[config.mk]
export PLATFORM = asap7
export DESIGN_NAME = bicubic_window_feeder
export DESIGN_NICKNAME = d
export VERILOG_FILES = /design/src/rtl/bicubic_window_feeder.sv
export SDC_FILE = /design/constraint.sdc
export NUM_CORES = 1
export LEC_CHECK = 0
export ABC_AREA = 1
export BUFFER_PORTS_ARGS = -buffer_cell BUFx4_ASAP7_75t_R
export CAP_MARGIN = 20
export CELL_PAD_IN_SITES_DETAIL_PLACEMENT = 1
export CELL_PAD_IN_SITES_GLOBAL_PLACEMENT = 2
export CORE_ASPECT_RATIO = 0.6
export CORE_UTILIZATION = 34
export CORNER = TC
export CTS_CLUSTER_SIZE = 16
export DETAILED_ROUTE_END_ITERATION = 12
export GPL_TIMING_DRIVEN = 0
export PLACE_DENSITY = 0.87
export SETUP_SLACK_MARGIN = 30.0
export SYNTH_ARGS = -nofsm -noshare
export SYNTH_HDL_FRONTEND = slang
export SYNTH_SLANG_ARGS = --single-unit
[constraint.sdc]
# times in ps, capacitances in fF
create_clock -name clk -period 300 [get_ports clk]
set_input_delay 60 -clock clk [delete_from_list [all_inputs] [get_ports clk]]
set_output_delay 60 -clock clk [all_outputs]
set_load 1 [all_outputs]
[src/rtl/bicubic_window_feeder.sv]
// bicubic_window_feeder
//   Requester side of the bicubic core handshake. Builds a sliding 4x4 source
//   window from 4-row pixel columns, issues it to the core as p1..p16, captures
//   the 16 interpolated pixels returned by the core and drains them as four
//   4-pixel output rows. Only one window is outstanding at the core at a time.
//
// Ports
//   clk, rst                 clock, synchronous active-high reset
//   col_valid/ready/data/last source column stream (row 0 in the low lane)
//   bf_req_valid, bcci_req_ready, p1..p16      window request to the core
//   bcci_rsp_valid, bf_rsp_ready, bcci_rsp_data1..16   core result
//   out_valid/ready/data/row/band_last         output row stream
//
// Optional feature: define BCCI_FEEDER_PERF_CNT_EN to add the win_cnt
// (request handshakes, wrapping) and stall_cnt (output stall cycles,
// saturating) 32-bit counter outputs.
module bicubic_window_feeder #(
  parameter int CHANNEL_WIDTH = 8
) (
  input  logic                       clk,
  input  logic                       rst,
  input  logic                       col_valid,
  output logic                       col_ready,
  input  logic [4*CHANNEL_WIDTH-1:0] col_data,
  input  logic                       col_last,
  output logic                       bf_req_valid,
  input  logic                       bcci_req_ready,
  output logic [CHANNEL_WIDTH-1:0]   p1,  p2,  p3,  p4,
  output logic [CHANNEL_WIDTH-1:0]   p5,  p6,  p7,  p8,
  output logic [CHANNEL_WIDTH-1:0]   p9,  p10, p11, p12,
  output logic [CHANNEL_WIDTH-1:0]   p13, p14, p15, p16,
  input  logic                       bcci_rsp_valid,
  output logic                       bf_rsp_ready,
  input  logic [CHANNEL_WIDTH-1:0]   bcci_rsp_data1,  bcci_rsp_data2,  bcci_rsp_data3,  bcci_rsp_data4,
  input  logic [CHANNEL_WIDTH-1:0]   bcci_rsp_data5,  bcci_rsp_data6,  bcci_rsp_data7,  bcci_rsp_data8,
  input  logic [CHANNEL_WIDTH-1:0]   bcci_rsp_data9,  bcci_rsp_data10, bcci_rsp_data11, bcci_rsp_data12,
  input  logic [CHANNEL_WIDTH-1:0]   bcci_rsp_data13, bcci_rsp_data14, bcci_rsp_data15, bcci_rsp_data16,
  output logic                       out_valid,
  input  logic                       out_ready,
  output logic [4*CHANNEL_WIDTH-1:0] out_data,
  output logic [1:0]                 out_row,
  output logic                       out_band_last
`ifdef BCCI_FEEDER_PERF_CNT_EN
  ,
  output logic [31:0]                win_cnt,
  output logic [31:0]                stall_cnt
`endif
);

  localparam int CW    = CHANNEL_WIDTH;
  localparam int COL_W = 4 * CHANNEL_WIDTH;

  typedef enum logic [1:0] {FILL, REQ, WAIT_RSP, DRAIN} state_t;

  state_t           state, state_nxt;
  logic [COL_W-1:0] win [4];          // win[0] is the oldest column
  logic [2:0]       cnt, cnt_nxt, cnt_inc;
  logic             win_last, win_last_nxt;
  logic             blk_last;
  logic             flush_pend;
  logic [1:0]       row_idx;
  logic [CW-1:0]    rsp_buf [16];
  logic [CW-1:0]    rsp_in  [16];
  logic [CW-1:0]    pix     [16];
  logic             col_hs, req_hs, rsp_hs, out_hs;

  // The last window of a band stays parked until its request goes out.
  assign flush_pend   = win_last;
  assign col_ready    = (cnt < 3'd4) && !flush_pend;
  assign bf_req_valid = (state == REQ);
  assign bf_rsp_ready = (state == REQ) || (state == WAIT_RSP);
  assign out_valid    = (state == DRAIN);
  assign out_row      = row_idx;
  assign out_band_last = blk_last && (row_idx == 2'd3) && out_valid;

  assign col_hs  = col_valid && col_ready;
  assign req_hs  = bf_req_valid && bcci_req_ready;
  assign rsp_hs  = bcci_rsp_valid && bf_rsp_ready;
  assign out_hs  = out_valid && out_ready;
  assign cnt_inc = cnt + 3'd1;

  always_comb begin
    cnt_nxt      = cnt;
    win_last_nxt = win_last;
    if (req_hs) begin
      // Last window of a band empties the window; otherwise slide by one.
      cnt_nxt      = win_last ? 3'd0 : 3'd3;
      win_last_nxt = 1'b0;
    end else if (col_hs) begin
      if (col_last && (cnt_inc != 3'd4)) begin
        cnt_nxt = 3'd0;               // band narrower than a window: drop it
      end else begin
        cnt_nxt = cnt_inc;
        if (col_last) win_last_nxt = 1'b1;
      end
    end
  end

  always_comb begin
    state_nxt = state;
    case (state)
      // Look at the post-update count so the request follows the 4th column
      // by a single cycle.
      FILL:     if (cnt_nxt == 3'd4) state_nxt = REQ;
      REQ:      if (req_hs) state_nxt = rsp_hs ? DRAIN : WAIT_RSP;
      WAIT_RSP: if (rsp_hs) state_nxt = DRAIN;
      DRAIN:    if (out_hs && (row_idx == 2'd3)) state_nxt = (cnt == 3'd4) ? REQ : FILL;
      default:  state_nxt = FILL;
    endcase
  end

  always_ff @(posedge clk) begin
    if (rst) begin
      state    <= FILL;
      cnt      <= 3'd0;
      win_last <= 1'b0;
      blk_last <= 1'b0;
      row_idx  <= 2'd0;
    end else begin
      state    <= state_nxt;
      cnt      <= cnt_nxt;
      win_last <= win_last_nxt;
      if (req_hs) blk_last <= win_last;
      if (rsp_hs)      row_idx <= 2'd0;
      else if (out_hs) row_idx <= row_idx + 2'd1;
    end
  end

  // Data registers carry no reset; the outputs below are gated by state.
  always_ff @(posedge clk) begin
    if (col_hs) begin
      win[0] <= win[1];
      win[1] <= win[2];
      win[2] <= win[3];
      win[3] <= col_data;
    end
    if (rsp_hs) begin
      for (int i = 0; i < 16; i++) rsp_buf[i] <= rsp_in[i];
    end
  end

  always_comb begin
    for (int r = 0; r < 4; r++) begin
      for (int c = 0; c < 4; c++) begin
        pix[{2'(r), 2'(c)}] = bf_req_valid ? win[c][r*CW +: CW] : '0;
      end
    end
  end

  always_comb begin
    out_data = '0;
    if (out_valid) begin
      for (int c = 0; c < 4; c++) out_data[c*CW +: CW] = rsp_buf[{row_idx, 2'(c)}];
    end
  end

  assign p1  = pix[0];  assign p2  = pix[1];  assign p3  = pix[2];  assign p4  = pix[3];
  assign p5  = pix[4];  assign p6  = pix[5];  assign p7  = pix[6];  assign p8  = pix[7];
  assign p9  = pix[8];  assign p10 = pix[9];  assign p11 = pix[10]; assign p12 = pix[11];
  assign p13 = pix[12]; assign p14 = pix[13]; assign p15 = pix[14]; assign p16 = pix[15];

  assign rsp_in[0]  = bcci_rsp_data1;  assign rsp_in[1]  = bcci_rsp_data2;
  assign rsp_in[2]  = bcci_rsp_data3;  assign rsp_in[3]  = bcci_rsp_data4;
  assign rsp_in[4]  = bcci_rsp_data5;  assign rsp_in[5]  = bcci_rsp_data6;
  assign rsp_in[6]  = bcci_rsp_data7;  assign rsp_in[7]  = bcci_rsp_data8;
  assign rsp_in[8]  = bcci_rsp_data9;  assign rsp_in[9]  = bcci_rsp_data10;
  assign rsp_in[10] = bcci_rsp_data11; assign rsp_in[11] = bcci_rsp_data12;
  assign rsp_in[12] = bcci_rsp_data13; assign rsp_in[13] = bcci_rsp_data14;
  assign rsp_in[14] = bcci_rsp_data15; assign rsp_in[15] = bcci_rsp_data16;

`ifdef BCCI_FEEDER_PERF_CNT_EN
  always_ff @(posedge clk) begin
    if (rst) begin
      win_cnt   <= 32'd0;
      stall_cnt <= 32'd0;
    end else begin
      if (req_hs) win_cnt <= win_cnt + 32'd1;
      if (out_valid && !out_ready && (stall_cnt != 32'hFFFF_FFFF)) stall_cnt <= stall_cnt + 32'd1;
    end
  end
`endif

endmodule

==> impl_metrics.env <==
export IMPL_status="finished, violations left"
export IMPL_violations="setup timing"
export IMPL_slew_violations=0
export IMPL_area_delta_synth_final_pct=59.6
export IMPL_ant_nets=0
export IMPL_cts_made_buffers=20
export IMPL_cpMaxStageDelayCell="DFFHQNx2"
export IMPL_stdcell_area_um2=267
export IMPL_fill_cells=3100
export IMPL_routabilityCongestion=0.576
export IMPL_final_cells=2029
export IMPL_overflow=0
export IMPL_busiest_layer="M2"
export IMPL_rows=63
export IMPL_crit_path_max_incr_delay_ps=66
export IMPL_routed_wl_mm=5.97
export IMPL_crit_chain="BUFx6f > INVx8 > BUFx6f > BUFx6f > AO21x1 > AO21x1 > AOI21x1 > BUFx4f"
export IMPL_insertedDiodeCount=0
export IMPL_path_max_fanout=7
export IMPL_clk_latency_ps=89
export IMPL_ir_drop_mv=7.50
export IMPL_grt_use_total=0.115
export IMPL_critPathTopFamily="buffers and inverters"
export IMPL_nets=2038
export IMPL_endpoint_kind="output pin"
export IMPL_worst_pin_slew_ps=71.6
export IMPL_grt_use_m3=0.213
export IMPL_worstPathArrival_ps=315
export IMPL_yosysUniqueCellTypes=27
export IMPL_clock_skew_ps=8.41
export IMPL_ys_ff_latch=267
export IMPL_drt_iter0_drc=181
export IMPL_start_util=0.344
export IMPL_syn_area_um2=167
export IMPL_numPortBuffers=333
export IMPL_grtUsagem4=0.0402
export IMPL_min_path_type="in2reg"
export IMPL_path_clk_slew_ps=17
export IMPL_drive_gt1_frac=0.565
export IMPL_p_leak_nw=303
export IMPL_avgRoutedWirePerCell_um=2.94
export IMPL_cts_tree="done"
export IMPL_netlist_instances=1264
export IMPL_grtUsagem2=0.272
export IMPL_remaining_drc_errors=0
export IMPL_first_pass_iters=4
export IMPL_placed_area_um2=206
export IMPL_die_w_um=30.7
export IMPL_rr_worst_depth=14
export IMPL_grt_first_pass_wirelength_mm=8.25
export IMPL_dp_cells=1755
export IMPL_grt_max_degree=17
export IMPL_cellPowerDensity_nw_per_um2=19600
export IMPL_cp_num_buf_inv=5
export IMPL_dp_hpwl_mm=4.12
export IMPL_syn_num_nets=1431
export IMPL_worst_slack_ps=-74.8
export IMPL_cts_max_path_buffers=3
export IMPL_ioPinCount=334
export IMPL_whs_path_depth=2
export IMPL_cp_num_cells=8
export IMPL_crit_type="reg2out"
export IMPL_critPathLaunchType="flop"
export IMPL_vias_per_cell=7.11
export IMPL_num_vias=14423
export IMPL_htreeDepth=1
export IMPL_grt_pass1_vias=13486
export IMPL_fmax_mhz=2670
export IMPL_rsz0062_at_grt="true"
export IMPL_yosys_warnings=1
export IMPL_post_route_period_util=1.25
export IMPL_die_area_um2=588
export IMPL_setup_viol=297
export IMPL_crit_required_ps=240
export IMPL_finalCriticalPeriod_ps=375
export IMPL_cts_root_buf="BUFx8"
export IMPL_hold_violations=0
export IMPL_cpMostUsedCell="BUFx6f"
export IMPL_clock_sinks=267
export IMPL_core_area_um2=487
export IMPL_maxCapViolations=0
export IMPL_yosysSeqAreaShare=0.465
export IMPL_syn_avg_cell_area_um2=0.133
export IMPL_die_h_um=19.2
export IMPL_slew_headroom=0.776
## metal layers
layer,part of all wire,wire [um],vias up
M5,0.064,383,2
M6,0,0,0
M3,0.44,2640,906
M2,0.39,2340,7860
M4,0.10,600,345
M1,-,-,5310
M7,0,0,-
## area by class of cell
class,count,area (um^2),area share
flip-flops and latches,267,77.9,0.292
repair inverters,1,0.0875,0.000327
well taps,158,4.61,0.0172
clock buffers,22,6.74,0.0252
multi-input cells,851,92.7,0.347
repair buffers,584,67.8,0.254
plain buffers,92,14.6,0.0547
inverters,54,2.71,0.0101
## synth_stat cells
library cell | n | area share
OA211x2 | 4 | 0.0028
BUFx2 | 67 | 0.029
OAI21x1 | 4 | 0.0028
BUFx12f | 13 | 0.020
AND4x1 | 2 | 0.0012
AO21x1 | 316 | 0.17
AND5x1 | 1 | 0.00070
OA21x2 | 3 | 0.0018
NOR2x2 | 1 | 0.00087
BUFx6f | 3 | 0.0026
NAND2x2 | 1 | 0.00087
BUFx3 | 9 | 0.0047
AOI21x1 | 71 | 0.049
AND3x1 | 2 | 0.0010
NOR2x1 | 360 | 0.19
AOI22x1 | 1 | 0.00087
INVx1 | 50 | 0.013
INVx3 | 1 | 0.00044
OR2x2 | 1 | 0.00052
AO21x2 | 38 | 0.023
NAND2x1 | 11 | 0.0057
INVx2 | 2 | 0.00070
OR3x1 | 1 | 0.00052
DFFHQNx1 | 267 | 0.46
AND2x2 | 33 | 0.017
NAND3x1 | 1 | 0.00096
INVx4 | 1 | 0.00052
## repair_timing
action,CTS,global route
pin swaps,9,41
setup buffers,32,30
cloned,27,11
setup endpoints to repair,417,397
gates resized for setup,628,241
hold buffers,142,10
hold endpoints to repair,144,10
## registers in the layout (all words and copies together), names as in the netlist, named ones only
register	cells
out_row	2
flush_pend	1
win	128
blk_last	1
rsp_buf	128
cnt	3
state	2
## layout by cell type (no fill, tap or decap), types with 42 or more instances in the layout
cell        n
BUFx12f    63
BUFx4     171
BUFx6f    191
AO21x1    306
BUFx2     170
NOR2x2    251
BUFx3      42
NOR2x1    110
AOI21x1    71
DFFHQNx1  263
INVx1      46
AO21x2     48
## kinds of logic (layout without fill, tap and decap cells)
group / count (synthesis) / count (layout) / share of synthesized area
AO/OA/AOI/OAI: 437 / 437 / 0.246
AND/OR/NAND/NOR: 414 / 414 / 0.218
flip-flops: 267 / 267 / 0.465
buffers and inverters: 146 / 753 / 0.0716
## metrics by stage
| step | utilization | TNS (ps) | power [mW] | hold WS, ps | setup WS [ps] |
|---|---|---|---|---|---|
| floorplan | - | 0 | 3.11 | 54.7 | 30.5 |
| global placement | 0.423 | -4550 | 3.47 | 59.4 | -35.5 |
| detailed placement | 0.423 | -4456 | 3.49 | 60.3 | -35.6 |
| CTS | 0.521 | -13028 | 4.97 | 0.251 | -77.4 |
| global route | 0.549 | -17852 | 5.37 | -0.0289 | -83.0 |
| finish | 0.549 | -15091 | 5.24 | 3.81 | -74.8 |
## report_power, final
group	internal, mW	switching, mW
clock network	0.477	0.383
registers	1.69	0.408
logic	1.34	0.936
## final timing paths
check / startpoint / to / slack [ps]
worst max register to register: state[1] / rsp_buf[15][1] / -48
worst min-delay path: bcci_rsp_data7[1] / rsp_buf[6][1] / 4
worst max-delay path: flop / out_data[28] / -75
worst min register to register: win[1][23] / win[0][23] / 60
Note: power is estimated with default switching activity, not from simulation.
